--- config.mk ---
export PLATFORM = ihp-sg13g2
export DESIGN_NAME = uart_rx_frame_ctrl
export DESIGN_NICKNAME = d
export VERILOG_FILES = /design/src/rtl/uart_rx_frame_ctrl.sv
export SDC_FILE = /design/constraint.sdc
export NUM_CORES = 1
export LEC_CHECK = 0
export ABC_AREA = 1
export ABC_CLOCK_PERIOD_IN_PS = 4400
export BUFFER_PORTS_ARGS = -buffer_cell sg13g2_buf_2
export CORE_ASPECT_RATIO = 1.1
export CORE_MARGIN = 25
export CORE_UTILIZATION = 30
export CTS_CLUSTER_DIAMETER = 150
export DETAILED_ROUTE_END_ITERATION = 8
export GPL_TIMING_DRIVEN = 0
export HOLD_SLACK_MARGIN = 0.12
export MAX_ROUTING_LAYER = Metal4
export PLACE_DENSITY = 0.45
export SLEW_MARGIN = 20
export SYNTH_ARGS = -nofsm -noshare
export SYNTH_HDL_FRONTEND = slang
export SYNTH_SLANG_ARGS = --single-unit
--- constraint.sdc ---
create_clock -name clk -period 4.4 [get_ports clk]
set_input_delay 1.1 -clock clk [delete_from_list [all_inputs] [get_ports clk]]
set_output_delay 1.1 -clock clk [all_outputs]
set_load 0.01 [all_outputs]
--- src/rtl/uart_rx_frame_ctrl.sv ---
// UART packet framer: hunts HDR, takes LEN, buffers payload, verifies the
// XOR checksum and streams the payload out on a valid/ready port.
//
// Ports:
//   clk, rst                  clock, synchronous active-high reset
//   ctrl_en                   block enable; low drops any partial frame
//   rx_en_sig                 enable to the byte receiver (ctrl_en delayed)
//   rx_done, rx_data          byte strobe and byte from the receiver
//   m_data, m_valid, m_last   payload stream out
//   m_ready                   downstream accept
//   pkt_ok                    pulse when the last byte is accepted
//   err_csum, err_len         checksum / length error pulses
//   err_timeout, overrun      inter-byte timeout / byte dropped in SEND
//   pkt_cnt                   good packets delivered (wraps)
module uart_rx_frame_ctrl #(
  parameter logic [7:0]  HDR     = 8'hAA,
  parameter int          MAX_LEN = 16,
  parameter logic [15:0] TIMEOUT = 16'd4340
) (
  input  logic        clk,
  input  logic        rst,
  input  logic        ctrl_en,
  output logic        rx_en_sig,
  input  logic        rx_done,
  input  logic [7:0]  rx_data,
  output logic [7:0]  m_data,
  output logic        m_valid,
  output logic        m_last,
  input  logic        m_ready,
  output logic        pkt_ok,
  output logic        err_csum,
  output logic        err_len,
  output logic        err_timeout,
  output logic        overrun,
  output logic [15:0] pkt_cnt
);

  localparam int LW = $clog2(MAX_LEN + 1);
  localparam int IW = $clog2(MAX_LEN);
  localparam logic [LW-1:0] ONE = LW'(1);

  localparam logic [2:0] S_HUNT    = 3'd0;
  localparam logic [2:0] S_LEN     = 3'd1;
  localparam logic [2:0] S_PAYLOAD = 3'd2;
  localparam logic [2:0] S_CSUM    = 3'd3;
  localparam logic [2:0] S_SEND    = 3'd4;

  logic [2:0]    state;
  logic [LW-1:0] len;
  logic [LW-1:0] idx;
  logic [LW-1:0] rd_idx;
  logic [LW-1:0] rd_nxt;
  logic [7:0]    csum_acc;
  logic [15:0]   tmo_cnt;
  logic [7:0]    pay_mem [MAX_LEN];
  logic          timing;
  logic          tmo_hit;
  logic          len_bad;

  assign timing  = (state == S_LEN) || (state == S_PAYLOAD) ||
                   (state == S_CSUM);
  // A byte arriving on the expiry cycle takes precedence.
  assign tmo_hit = timing && !rx_done &&
                   (tmo_cnt == TIMEOUT - 16'd1);
  assign len_bad = (rx_data == 8'd0) || (rx_data > 8'(MAX_LEN));
  assign rd_nxt  = rd_idx + ONE;

  always_ff @(posedge clk) begin
    if (!rst && ctrl_en && state == S_PAYLOAD && rx_done)
      pay_mem[idx[IW-1:0]] <= rx_data;
  end

  always_ff @(posedge clk) begin
    if (rst) begin
      state       <= S_HUNT;
      rx_en_sig   <= 1'b0;
      m_data      <= 8'd0;
      m_valid     <= 1'b0;
      m_last      <= 1'b0;
      pkt_ok      <= 1'b0;
      err_csum    <= 1'b0;
      err_len     <= 1'b0;
      err_timeout <= 1'b0;
      overrun     <= 1'b0;
      pkt_cnt     <= 16'd0;
      len         <= '0;
      idx         <= '0;
      rd_idx      <= '0;
      csum_acc    <= 8'd0;
      tmo_cnt     <= 16'd0;
    end else begin
      rx_en_sig   <= ctrl_en;
      pkt_ok      <= 1'b0;
      err_csum    <= 1'b0;
      err_len     <= 1'b0;
      err_timeout <= 1'b0;
      overrun     <= 1'b0;
      if (!ctrl_en) begin
        state   <= S_HUNT;
        m_valid <= 1'b0;
        m_last  <= 1'b0;
        tmo_cnt <= 16'd0;
      end else begin
        // Runs only while mid-frame; any byte restarts it.
        tmo_cnt <= (timing && !rx_done) ? tmo_cnt + 16'd1 : 16'd0;
        if (tmo_hit) begin
          err_timeout <= 1'b1;
          state       <= S_HUNT;
          tmo_cnt     <= 16'd0;
        end else begin
          unique case (state)
            S_HUNT: begin
              if (rx_done && rx_data == HDR)
                state <= S_LEN;
            end
            S_LEN: begin
              if (rx_done) begin
                len      <= rx_data[LW-1:0];
                csum_acc <= rx_data;
                idx      <= '0;
                if (len_bad) begin
                  err_len <= 1'b1;
                  state   <= S_HUNT;
                end else begin
                  state <= S_PAYLOAD;
                end
              end
            end
            S_PAYLOAD: begin
              if (rx_done) begin
                csum_acc <= csum_acc ^ rx_data;
                idx      <= idx + ONE;
                if (idx == len - ONE)
                  state <= S_CSUM;
              end
            end
            S_CSUM: begin
              if (rx_done) begin
                if (rx_data == csum_acc) begin
                  rd_idx  <= '0;
                  m_data  <= pay_mem[0];
                  m_valid <= 1'b1;
                  m_last  <= (len == ONE);
                  state   <= S_SEND;
                end else begin
                  err_csum <= 1'b1;
                  state    <= S_HUNT;
                end
              end
            end
            S_SEND: begin
              if (rx_done)
                overrun <= 1'b1;
              if (m_valid && m_ready) begin
                if (m_last) begin
                  pkt_ok  <= 1'b1;
                  pkt_cnt <= pkt_cnt + 16'd1;
                  m_valid <= 1'b0;
                  m_last  <= 1'b0;
                  state   <= S_HUNT;
                end else begin
                  rd_idx <= rd_nxt;
                  m_data <= pay_mem[rd_nxt[IW-1:0]];
                  m_last <= (rd_nxt == len - ONE);
                end
              end
            end
            default: state <= S_HUNT;
          endcase
        end
      end
    end
  end

endmodule
---- Yosys cells after proc, flatten, opt, wreduce, memory -nomap -nowiden ----
Memories as Yosys holds them, arrays and structs flattened.
Index checks and enable logic that the tools add are counted.
cells by class
  muxes and demuxes ....................... 43
  order comparisons ....................... 1
  bitwise logic cells ..................... 9
  reductions and logical operators ........ 30
  equal/unequal tests ..................... 19
  $add $sub $neg .......................... 5
operators with widths
  cell                                                           count
  two-way mux 8 bit                                              6
  adder 16 x 1 -> 16 bit, second input constant                  2
  one-hot mux 8 bit (2 select lines)                             2
  two-way mux 5 bit                                              6
  two-way mux 3 bit                                              8
  one-hot mux 5 bit (2 select lines)                             2
  equality test 16 x 13 -> 1 bit, second input constant          1
  two-way mux 1 bit                                              15
  one-hot mux 3 bit (5 select lines)                             1
  AND reduction 5 bit                                            3
  OR reduction 5 bit                                             3
  inequality test 2 bit, second input constant                   7
  AND reduction 7 bit                                            2
  adder 5 x 1 -> 5 bit, second input constant                    2
  equality test 5 bit                                            2
  equality test 8 bit                                            1
  equality test 8 bit, second input constant                     1
  greater-than comparator 8 x 5 -> 1 bit, second input constant  1
  zero test 8 bit                                                1
  NOT 1 bit                                                      8
  OR reduction 4 bit                                             2
  XOR 8 bit                                                      1
  logical AND 1 bit                                              7
  equality test 3 x 2 -> 1 bit, second input constant            2
  15 further kinds                                               21
storage, ports and cells
  memories ................................ 1
  RAM bits ................................ 128
  word-level logic and storage cells ...... 124
  bits in registers ....................... 74
memories
  memory   depth  bits a word  read ports  clocked after memory_dff  wr ports  RTL line  RTL
  pay_mem  16     8            2           0                         1         55        logic [7:0] pay_mem [MAX_LEN];

---- Logic depth before layout (Yosys ltp) ----
Gate-level depths: netlist of run 1.
  depth in word-level cells ............... 7
  gate-level depth with buffers ........... 13
  mapped depth without buffers ............ 13

---- Least setup slack after synthesis of run 1 ----
OpenSTA, ideal clock, no wires.
  path kind ............................... input -> register
  start point ............................. input rx_data[2]
  end point ............................... register rd_idx[0]
  slack ................................... 2.155 ns
  data arrival time ....................... 2.120 ns
  stages .................................. 12
  path buffers ............................ 3
  library setup time ...................... 0.126 ns
  path through ............................ buf_1 xnor2_1 nand4_1 nor2_1 a21o_1 nand2_1 inv_1 nand2_1 buf_2 buf_2 a21oi_1 nor3_1
on the way
  longest elaborated chain between the ends .. 3
RTL lines
  element                                          RTL line  RTL
  start, declared                                  25        input logic [7:0] rx_data,
  equality test 8 bit                              139       if (rx_data == csum_acc) begin
  inequality test 2 x 1 -> 1 bit (no source line)  --
  AND reduction 7 bit (no source line)             --
  end signal, assigned                             162       rd_idx <= rd_nxt;
  end, declared                                    51        logic [LW-1:0] rd_idx;
Every way passes these cells.
A chain may end at the register's enable or synchronous reset.

---- Final worst setup path of run 1 ----
  start point ............................. input rx_data[2]
  end point ............................... register rd_idx[2]
The elaborated chain is that of the path after synthesis.

==> Flow_metrics.wiki, run 1 <==
{| class="wikitable"
! Metric !! Value
|-
| Result of the run || finished, final reports clean
|-
| Leading area contributor after synthesis || dfrbpq_1
|-
| Detailed Place HPWL || 33.0 mm
|-
| Post-route core utilization || 37.0%
|-
| Count of boundary I/O pins || 45
|-
| Total routed wirelength || 43.5 mm
|-
| Total routing resource utilization after global routing || 9.08%
|-
| Critical-path cell with the highest stage delay || buf_1
|-
| Max frequency || 0.391 GHz
|-
| Portion of synthesized cell area occupied by the leading cell type || 56.3%
|-
| # setup viols final || 0
|-
| Pin count of the biggest net entering global routing || 9
|-
| Worst endpoint required time || 4.58 ns
|-
| Number of buffers inserted by port buffering || 36
|-
| Post-CTS Resized || 0
|-
| Clock tree root driver cell || buf_8
|-
| # Post-CTS Setup Buffers || 0
|-
| Net count reported at finish || 1435
|-
| Core region area || 57400 um2
|-
| Average wire per cell in the routed design || 30.5 um
|-
| Highest net fanout along the worst path || 8
|-
| Starting density of the core || 30.6%
|-
| Leakage dissipation || 2.33 uW
|-
| Smallest hold slack || 0.279 ns
|-
| Hold Path Class || reg2reg
|-
| Cell count after synthesis || 1093
|-
| Via count of the first global-routing pass || 8592
|-
| H-tree lvl count || 2
|-
| Die outline area || 85300 um2
|-
| Startpoint type of the worst setup path || input pin
|-
| Gate family responsible for the most delay along the worst path || buffers and inverters
|-
| Count of inserted antenna diode cells || 0
|-
| Global-route wire length before repair || 63.4 mm
|-
| Cell breakdown of the critical path || buf_1, xnor2_1, nand4_1, nor2_1, a21o_1, nand2_1, inv_1, nand2_1, buf_2, buf_1, buf_2, buf_1, a21oi_1, nor3_1
|-
| 1st-iter DRT viols || 431
|-
| Ratio of cells with drive above 1 in the final layout || 8.50%
|-
| Worst path bufs/invs || 6
|-
| Number of synthesized register bits || 202
|-
| IR drop worst, VDD || 0.00376 V
|-
| Crit Path Class || in2reg
|-
| Post-CTS Hold Fix Bufs || 0
|-
| Max stage delay on crit path || 0.17 ns
|-
| Vias after detailed routing || 8320
|-
| Total power after layout || 4170 uW
|-
| Number of hold violations in the final report || 0
|-
| Slew of the pin with the lowest slew margin || 0.413 ns
|-
| Launching instance or port of the critical path || rx_data[2]
|-
| Commonest cells post-synth || nand2_1, dfrbpq_1, o21ai_1
|-
| Launching point of the worst reg2reg path || rd_idx[1]
|-
| Setup repair after global routing missed its margin || no
|-
| Number of clock sinks || 202
|-
| Max-fanout violation count || 0
|-
| Row Count || 66
|-
| DRC violation count after routing || 0
|-
| Post-layout min period || 2.56 ns
|-
| Well-Tap Cells || 0
|-
| Cell with the most instances after synthesis || nand2_1
|-
| Unique cell type count in the Yosys netlist || 31
|-
| Die boundary height || 304 um
|-
| Final setup TNS || 0 ns
|-
| Minimum setup slack among reg-to-reg paths || 2.15 ns
|-
| Number of detailed-routing iterations run before antenna repair || 4
|-
| Insertion delay to the later sink of the worst-skew pair || 0.32 ns
|-
| # Max-Cap Violations || 0
|-
| Post-route clock skew || 0.0136 ns
|-
| Clock transition at the register clock pins on the worst setup and hold paths after CTS || 0.03 ns
|-
| Yosys Warn Count || 1
|-
| Maximum buffer depth of the clock tree || 3
|-
| Number of pins with negative max-slew slack in the final report || 0
|-
| Weighted congestion at the end of routability-driven global placement || 0.566
|-
| Avg Inst Size Synth || 16.1 um2
|-
| Final period utilization || 58.2%
|-
| Die Wd || 281 um
|-
| Crit-path most repeated cell || buf_1
|-
| Post-Synthesis Cell Area || 17600 um2
|-
| Syn-to-layout area delta || 20.8%
|-
| Number of nets with antenna violations after routing || 0
|-
| Count of fill cells added during filler insertion || 3740
|-
| Initial antenna violation count || 0
|-
| Start point of the worst hold path || tmo_cnt[0]
|-
| Leading register cell type out of synthesis || dfrbpq_1
|-
| Top cells by area, synth || dfrbpq_1, nand2_1, o21ai_1
|-
| Arrival time of the worst setup path || 2.74 ns
|-
| Clock buffer count from CTS || 31
|-
| Vias per cell || 5.85
|-
| Setup crit end kind || flop
|-
| Pwr per Cell Area || 196 nW/um2
|-
| Post-synthesis sequential area ratio || 56.3%
|-
| Global route total overflow || 0
|-
| CTS tree || built
|-
| Relative max-transition margin || 83.5%
|}
-- placed cells by master, fill, tap and decap left out --
cell,count
and3_1,2
nand3_1,36
nor3_1,67
inv_2,3
nand4_1,22
a22oi_1,55
buf_16,29
tiehi,202
or2_1,1
buf_1,115
nor3_2,5
o21ai_1,147
nor2_1,80
nand2_2,16
nor2_2,5
dfrbpq_1,202
nor2b_1,4
nor4_2,1
xor2_1,4
nand2b_1,4
nor4_1,4
nand3b_1,1
a21oi_1,52
xnor2_1,22
inv_1,70
a21o_1,1
buf_8,6
nor2b_2,2
buf_2,44
and2_1,5
buf_4,10
nand2_1,206
-- path summary, 6_finish.rpt --
kind | depth (start not counted) | endpoint
setup / recovery | 14 | rd_idx[2]
hold / removal | 1 | tmo_cnt[0]
hold reg to reg | 1 | tmo_cnt[0]
setup reg to reg | 13 | m_data[7]
-- metrics by stage --
step | cell area, um2 | setup WS, ns | instances
6_report | 21200 | 1.84 | 1423
3_3_place_gp | 19300 | 1.77 | 1330
2_1_floorplan | 19000 | 2.15 | 1294
4_1_cts | 21200 | 1.85 | 1423
5_1_grt | 21200 | 1.70 | 1423
3_5_place_dp | 19800 | 1.50 | 1389
-- area by class of cell --
class                           count  area (um2)  area share [%]
Multi-Input combinational cell    742        6610            31.2
Buffer                             75         648            3.05
Clock buffer                       34        1430            6.76
Inverter                           73         403            1.90
Tie cell                          202        1470            6.91
Sequential cell                   202        9900            46.7
Timing Repair Buffer               95         755            3.56
-- state kept, by name, indices dropped and copies added, names as in the netlist --
| register | cells |
|---|---|
| csum_acc | 8 |
| err_csum | 1 |
| err_len | 1 |
| err_timeout | 1 |
| idx | 5 |
| len | 5 |
| m_data | 8 |
| m_last | 1 |
| m_valid | 1 |
| overrun | 1 |
| pay_mem | 128 |
| pkt_cnt | 16 |
| pkt_ok | 1 |
| rd_idx | 5 |
| rx_en_sig | 1 |
| state | 3 |
| tmo_cnt | 16 |
-- kinds of logic after synthesis --
group / after synthesis / synth area share (%)
compound gates: 255 / 13.8
buf+inv: 148 / 5.98
other cells: 1 / 0.0413
flops: 202 / 56.3
xor+xnor: 26 / 2.15
simple gates: 461 / 21.7
-- where the power goes --
part / switching (uW) / internal [uW]
registers: 0.0792 / 2490
clock network: 574 / 1030
logic: 57.9 / 9.90
total: 632 / 3530
-- metal layers --
| metal | share of wire (%) | wire, um | vias up | track usage [%] |
|---|---|---|---|---|
| Metal1 | - | - | 4309 | - |
| Metal2 | 50 | 21700 | 3841 | 15.1 |
| Metal3 | 46 | 20100 | 170 | 11.2 |
| Metal4 | 3.8 | 1640 | 0 | 0.366 |
| Metal5 | 0 | 0 | - | - |
Power figures use the tool's default switching activity.
==> run 2: changes to the inputs <==
--- a/config.mk
+++ b/config.mk
@@ -6,7 +6,7 @@
 export NUM_CORES = 1
 export LEC_CHECK = 0
 export ABC_AREA = 1
-export ABC_CLOCK_PERIOD_IN_PS = 4400
+export ABC_CLOCK_PERIOD_IN_PS = 2200
 export BUFFER_PORTS_ARGS = -buffer_cell sg13g2_buf_2
 export CORE_ASPECT_RATIO = 1.1
 export CORE_MARGIN = 25
@@ -16,7 +16,7 @@
 export GPL_TIMING_DRIVEN = 0
 export HOLD_SLACK_MARGIN = 0.12
 export MAX_ROUTING_LAYER = Metal4
-export PLACE_DENSITY = 0.45
+export PLACE_DENSITY = 0.46
 export SLEW_MARGIN = 20
 export SYNTH_ARGS = -nofsm -noshare
 export SYNTH_HDL_FRONTEND = slang
==> constraint.sdc (replaced) <==
create_clock -name clk -period 2.2 [get_ports clk]
set_input_delay 0.55 -clock clk [delete_from_list [all_inputs] [get_ports clk]]
set_output_delay 0.55 -clock clk [all_outputs]
set_load 0.01 [all_outputs]
==> Flow_metrics.wiki, run 2 (same netlist as run 1, synthesis figures left out) <==
{| class="wikitable"
! Metric !! Value
|-
| Global route total overflow || 0 (unchanged)
|-
| Arrival time of the worst setup path || 2.23 ns (was 2.74 ns)
|-
| Total routed wirelength || 42.4 mm (was 43.5 mm)
|-
| Setup repair after global routing missed its margin || no (unchanged)
|-
| Global-route wire length before repair || 62.5 mm (was 63.4 mm)
|-
| Depth of the worst register-to-register path || 11 (was 13)
|-
| Number of hold violations in the final report || 0 (unchanged)
|-
| Number of detailed-routing iterations run before antenna repair || 4 (unchanged)
|-
| Minimum setup slack among reg-to-reg paths || 0.14 ns (was 2.15 ns)
|-
| Leakage dissipation || 2.34 uW (was 2.33 uW)
|-
| CTS tree || built (unchanged)
|-
| Relative max-transition margin || 82.9% (was 83.5%)
|-
| R2r endpoint || m_data[5] (was m_data[7])
|-
| Well-Tap Cells || 0 (unchanged)
|-
| Clock transition at the register clock pins on the worst setup and hold paths after CTS || 0.03 ns (about the same)
|-
| Metal4 wire length || 1.46 mm (was 1.64 mm)
|-
| Worst endpoint required time || 2.38 ns (was 4.58 ns)
|-
| Crit Path Class || reg2reg (was in2reg)
|-
| Gate family responsible for the most delay along the worst path || buffers and inverters (unchanged)
|-
| Total power after layout || 8320 uW (was 4170 uW)
|-
| Total routing resource utilization after global routing || 8.93% (was 9.08%)
|-
| Max stage delay on crit path || 0.32 ns (was 0.17 ns)
|-
| 1st-iter DRT viols || 390 (was 431)
|-
| WHS Endpoint || tmo_cnt[0] (unchanged)
|-
| Post-CTS Hold Fix Bufs || 0 (unchanged)
|-
| Max reg flops || 128 (unchanged)
|-
| Maximum buffer depth of the clock tree || 3 (unchanged)
|-
| Number of buffers inserted by port buffering || 36 (unchanged)
|-
| Detail Route Metal3 WL || 19.5 mm (was 20.1 mm)
|-
| Critical-path cell with the highest stage delay || buf_1 (unchanged)
|-
| Net count reported at finish || 1435 (unchanged)
|-
| Metal2 wire length || 21.4 mm (was 21.7 mm)
|-
| Highest net fanout along the worst path || 8 (unchanged)
|-
| Placed Instances || 1389 (unchanged)
|-
| Most common cell after layout, fill and taps aside || nand2_1 (unchanged)
|-
| Launching instance or port of the critical path || rd_idx[1] (was rx_data[2])
|-
| Starting density of the core || 30.6% (unchanged)
|-
| Pwr per Cell Area || 392 nW/um2 (was 196 nW/um2)
|-
| # Max-Cap Violations || 0 (unchanged)
|-
| Post-route clock skew || 0.00727 ns (was 0.0136 ns)
|-
| Crit-path most repeated cell || buf_1 (unchanged)
|-
| Result of the run || finished, final reports clean (unchanged)
|-
| # setup viols final || 0 (unchanged)
|-
| Number of cells on the worst hold path || 1 (unchanged)
|-
| Final setup TNS || 0 ns (unchanged)
|-
| Die outline area || 85300 um2 (unchanged)
|-
| H-tree lvl count || 2 (unchanged)
|-
| Via count of the first global-routing pass || 8512 (was 8592)
|-
| Clock tree root driver cell || buf_8 (unchanged)
|-
| Initial antenna violation count || 0 (unchanged)
|-
| Number of pins with negative max-slew slack in the final report || 0 (unchanged)
|-
| Post-route non-filler standard cell count || 1423 (unchanged)
|-
| Count of inserted antenna diode cells || 0 (unchanged)
|-
| Detailed Place HPWL || 32.3 mm (was 33.0 mm)
|-
| Max-fanout violation count || 0 (unchanged)
|-
| Vias after detailed routing || 8118 (was 8320)
|-
| Clock buffer count from CTS || 31 (unchanged)
|-
| Number of clock sinks || 202 (unchanged)
|-
| Die Wd || 281 um (unchanged)
|-
| Cell breakdown of the critical path || buf_1, inv_1, nor2_2, buf_1, buf_1, a22oi_1, nand4_1, a21oi_1, nor3_1, o21ai_1, a21oi_1 (was buf_1, xnor2_1, nand4_1, nor2_1, a21o_1, nand2_1, inv_1, nand2_1, buf_2, buf_1, buf_2, buf_1, a21oi_1, nor3_1)
|-
| Syn-to-layout area delta || 20.9% (was 20.8%)
|-
| Core region area || 57400 um2 (unchanged)
|-
| Row Count || 66 (unchanged)
|-
| Max frequency || 0.486 GHz
|-
| Die boundary height || 304 um (unchanged)
|-
| Worst path bufs/invs || 4 (was 6)
|-
| IR drop worst, VDD || 0.0110 V (was 0.00376 V)
|-
| Ratio of cells with drive above 1 in the final layout || 9.00% (was 8.50%)
|-
| Hold Path Class || reg2reg (unchanged)
|-
| Weighted congestion at the end of routability-driven global placement || 0.574 (was 0.566)
|-
| Number of nets with antenna violations after routing || 0 (unchanged)
|-
| Slew of the pin with the lowest slew margin || 0.430 ns (was 0.413 ns)
|-
| Startpoint type of the worst setup path || flop (was input pin)
|-
| Insertion delay to the later sink of the worst-skew pair || 0.31 ns (was 0.32 ns)
|-
| Start point of the worst hold path || tmo_cnt[0] (unchanged)
|-
| Launching point of the worst reg2reg path || rd_idx[1] (unchanged)
|-
| Average wire per cell in the routed design || 29.8 um (was 30.5 um)
|-
| Setup crit end kind || flop (unchanged)
|-
| Count of boundary I/O pins || 45 (unchanged)
|-
| Post-layout min period || 2.06 ns
|-
| Most used cells in the layout excluding fill and tap cells || nand2_1, dfrbpq_1, tiehi (unchanged)
|-
| DRC violation count after routing || 0 (unchanged)
|-
| Final period utilization || 93.4%
|-
| Smallest hold slack || 0.280 ns (was 0.279 ns)
|-
| Post-route core utilization || 37.0% (about the same)
|-
| Vias per cell || 5.70 (was 5.85)
|-
| Pin count of the biggest net entering global routing || 9 (unchanged)
|}
run 2: cell types whose count changed in the layout (fill, tap and decap cells not counted):
cell,previous run,this run
inv_2,3,4
nor2_1,80,79
buf_1,115,112
inv_1,70,69
nor3_2,5,7
nor2_2,5,6
nor3_1,67,65
buf_2,44,47
run 2: how the worst max path moves through the flow:
stage                end  slack (ns)  cells after the start
3_5_place_dp   rd_idx[2]       -0.15                     14
5_1_grt        rd_idx[2]        0.02                     15
3_3_place_gp   rd_idx[0]        0.13                     12
4_1_cts        m_data[5]        0.04                     11
6_report       m_data[5]        0.14                     11
2_1_floorplan  rd_idx[0]        0.50                     12
run 2: layout make-up:
type	count	area (um2)
plain buffers	75	648
clock buffers	34	1430
fillers	3694	36100
inverters	73	405
multi-input cells	742	6630
flip-flops and latches	202	9900
tie cells	202	1470
repair buffers	95	760
run 2: per-layer routing:
metal	part of all wire [%]	global-route usage [%]	vias to the layer above
Metal5	0	-	-
Metal3	46	11.0	107
Metal4	3.4	0.193	0
Metal2	51	15.2	3708
Metal1	-	-	4303
run 2: what timing repair did:
action | CTS | global route
gates cloned | 0 | 0
resized for setup | 1 | 6
setup buffers | 0 | 0
endpoints found under the setup margin | 2 | 8
run 2: stage by stage:
step           area (um2)  setup slack (ns)
6_report            21200             0.144
2_1_floorplan       19000             0.505
3_5_place_dp        19800            -0.151
3_3_place_gp        19300             0.126
5_1_grt             21200            0.0197
4_1_cts             21200            0.0401
run 2: where the power goes:
part           total [uW]  internal [uW]  switching, uW
Sequential           4970           4970          0.158
Clock                3210           2070           1140
Combinational         133           19.8            113
Total                8320           7060           1250
run 2: worst register-to-register path, stage delays in order, from the launching register on:
cell and delay (ns):
dfrbpq_1 0.17, buf_1 0.11, inv_1 0.06, nor2_2 0.18, buf_1 0.21, buf_1 0.32, a22oi_1 0.20, nand4_1 0.08
a21oi_1 0.13, nor3_1 0.28, o21ai_1 0.13, a21oi_1 0.07
==> run 3: changes to the inputs <==
--- a/config.mk
+++ b/config.mk
@@ -9,14 +9,13 @@
 export ABC_CLOCK_PERIOD_IN_PS = 2200
 export BUFFER_PORTS_ARGS = -buffer_cell sg13g2_buf_2
 export CORE_ASPECT_RATIO = 1.1
-export CORE_MARGIN = 25
-export CORE_UTILIZATION = 30
+export CORE_UTILIZATION = 38
 export CTS_CLUSTER_DIAMETER = 150
 export DETAILED_ROUTE_END_ITERATION = 8
 export GPL_TIMING_DRIVEN = 0
 export HOLD_SLACK_MARGIN = 0.12
 export MAX_ROUTING_LAYER = Metal4
-export PLACE_DENSITY = 0.46
+export PLACE_DENSITY = 0.56
 export SLEW_MARGIN = 20
 export SYNTH_ARGS = -nofsm -noshare
 export SYNTH_HDL_FRONTEND = slang
==> Flow_metrics.wiki, run 3 (same netlist as run 1, synthesis figures left out) <==
{| class="wikitable"
! Metric !! Value
|-
| Start point of the worst hold path || m_data[2] (was tmo_cnt[0])
|-
| Global route total overflow || 0 (unchanged)
|-
| H-tree lvl count || 2 (unchanged)
|-
| Slew of the pin with the lowest slew margin || 0.357 ns (was 0.430 ns)
|-
| Launching point of the worst reg2reg path || state[2] (was rd_idx[1])
|-
| # Max-Cap Violations || 0 (unchanged)
|-
| Startpoint type of the worst setup path || input pin (was flop)
|-
| Total routed wirelength || 40.0 mm (was 42.4 mm)
|-
| DRC violation count after routing || 0 (unchanged)
|-
| Post-CTS Hold Fix Bufs || 0 (unchanged)
|-
| Launching instance or port of the critical path || rx_data[2] (was rd_idx[1])
|-
| Worst endpoint required time || 2.37 ns (was 2.38 ns)
|-
| Setup repair after global routing missed its margin || no (unchanged)
|-
| Max reg flops || 128 (unchanged)
|-
| Min setup slack post-route || 0.199 ns (was 0.144 ns)
|-
| Number of detailed-routing iterations run before antenna repair || 5 (was 4)
|-
| CTS tree || built (unchanged)
|-
| Total routing resource utilization after global routing || 11.6% (was 8.93%)
|-
| Well-Tap Cells || 0 (unchanged)
|-
| Leakage dissipation || 1.60 uW (was 2.34 uW)
|-
| Die boundary height || 260 um (was 304 um)
|-
| Number of pins with negative max-slew slack in the final report || 0 (unchanged)
|-
| Average wire per cell in the routed design || 28.1 um (was 29.8 um)
|-
| Number of buffers inserted by port buffering || 36 (unchanged)
|-
| Cell area after layout || 21200 um2 (about the same)
|-
| Clock buffer count from CTS || 31 (unchanged)
|-
| Max-fanout violation count || 0 (unchanged)
|-
| Weighted congestion at the end of routability-driven global placement || 0.549 (was 0.574)
|-
| Insertion delay to the later sink of the worst-skew pair || 0.31 ns (about the same)
|-
| Worst slack at placement || -0.146 ns (was -0.151 ns)
|-
| Via count of the first global-routing pass || 8580 (was 8512)
|-
| Clock transition at the register clock pins on the worst setup and hold paths after CTS || 0.03 ns (about the same)
|-
| Post-layout min period || 2.00 ns (was 2.06 ns)
|-
| Setup crit end kind || flop (unchanged)
|-
| Maximum buffer depth of the clock tree || 3 (unchanged)
|-
| Cell area reported after detailed placement || 19800 um2 (unchanged)
|-
| Hold Path Class || reg2reg (unchanged)
|-
| Core region area || 45600 um2 (was 57400 um2)
|-
| Row Count || 59 (was 66)
|-
| Ratio of cells with drive above 1 in the final layout || 8.92% (was 9.00%)
|-
| # Post-CTS Setup Buffers || 0 (unchanged)
|-
| Most used cells in the layout excluding fill and tap cells || nand2_1, dfrbpq_1, tiehi (unchanged)
|-
| Count of boundary I/O pins || 45 (unchanged)
|-
| Result of the run || finished, final reports clean (unchanged)
|-
| Vias after detailed routing || 8303 (was 8118)
|-
| Crit Path Class || in2reg (was reg2reg)
|-
| Die outline area || 62500 um2 (was 85300 um2)
|-
| Pin count of the biggest net entering global routing || 9 (unchanged)
|-
| Final setup TNS || 0 ns (unchanged)
|-
| Vias per cell || 5.83 (was 5.70)
|-
| IR drop worst, VDD || 0.00678 V (was 0.0110 V)
|-
| Number of clock sinks || 202 (unchanged)
|-
| Detailed Place HPWL || 30.8 mm (was 32.3 mm)
|-
| Starting density of the core || 38.5% (was 30.6%)
|-
| Count of inserted antenna diode cells || 0 (unchanged)
|-
| Net count reported at finish || 1435 (unchanged)
|-
| # setup viols final || 0 (unchanged)
|-
| Syn-to-layout area delta || 20.8% (was 20.9%)
|-
| Relative max-transition margin || 85.7% (was 82.9%)
|-
| Total power after layout || 8290 uW (was 8320 uW)
|-
| Number of hold violations in the final report || 0 (unchanged)
|-
| Global-route wire length before repair || 60.3 mm (was 62.5 mm)
|-
| Number of nets with antenna violations after routing || 0 (unchanged)
|-
| Post-route clock skew || 0.0103 ns (was 0.00727 ns)
|-
| Max frequency || 0.500 GHz (was 0.486 GHz)
|-
| Pwr per Cell Area || 390 nW/um2 (was 392 nW/um2)
|-
| 1st-iter DRT viols || 553 (was 390)
|-
| Final period utilization || 90.9% (was 93.4%)
|-
| Highest net fanout along the worst path || 8 (unchanged)
|-
| Clock tree root driver cell || buf_8 (unchanged)
|-
| Arrival time of the worst setup path || 2.18 ns (was 2.23 ns)
|-
| Initial antenna violation count || 0 (unchanged)
|-
| Most common cell after layout, fill and taps aside || nand2_1 (unchanged)
|-
| Die Wd || 240 um (was 281 um)
|}
[run 3: final cells by class]
| cell class | count | area [um2] |
|---|---|---|
| sequential | 202 | 9900 |
| clock buffer | 34 | 1430 |
| inverter | 73 | 406 |
| timing repair buffer | 95 | 760 |
| tie | 202 | 1470 |
| buffer | 75 | 648 |
| multi-input combinational | 742 | 6610 |
| fill | 2785 | 24400 |
[run 3: final timing paths]
check                                 end  slack (ns)  cells past startpoint
worst max-delay path            rd_idx[2]        0.20                     14
worst max register to register  rd_idx[2]        0.21                     15
worst min register to register  m_data[2]        0.28                      2
worst min-delay path            m_data[2]        0.28                      2
[run 3: repair_timing]
item                       in CTS  in global routing
gates cloned                    0                  0
gates resized for setup         1                  5
setup endpoints to repair       1                  9
[run 3: where the power goes]
group | switching (uW) | internal [uW] | total (uW)
combinational | 108 | 19.8 | 128
sequential | 0.155 | 4970 | 4970
clock | 1110 | 2070 | 3180
total | 1220 | 7060 | 8290
[run 3: per-layer routing]
metal   global-route usage, %  wire length [um]  vias to the layer above
Metal1                      -                 -                     4304
Metal2                   20.2             20300                     3793
Metal3                   13.9             18300                      206
Metal4                  0.167              1500                        0
Metal5                      -                 0                        -
[run 3: worst max-delay path, stage by stage]
cell	delay [ns]
buf_1	0.12
xnor2_1	0.12
nand4_1	0.15
nor2_2	0.13
a21o_1	0.13
nand2_1	0.12
inv_1	0.08
nand2_1	0.07
buf_2	0.10
buf_1	0.17
buf_2	0.13
buf_1	0.15
a21oi_1	0.11
nor3_1	0.05
[run 3: per-stage QoR]
stage          utilization (%)  hold WS [ns]  cells
2_1_floorplan                -         0.258   1294
3_3_place_gp              42.4         0.273   1330
3_5_place_dp              43.4         0.278   1389
4_1_cts                   46.5         0.286   1423
5_1_grt                   46.5         0.299   1423
6_report                  46.5         0.282   1423
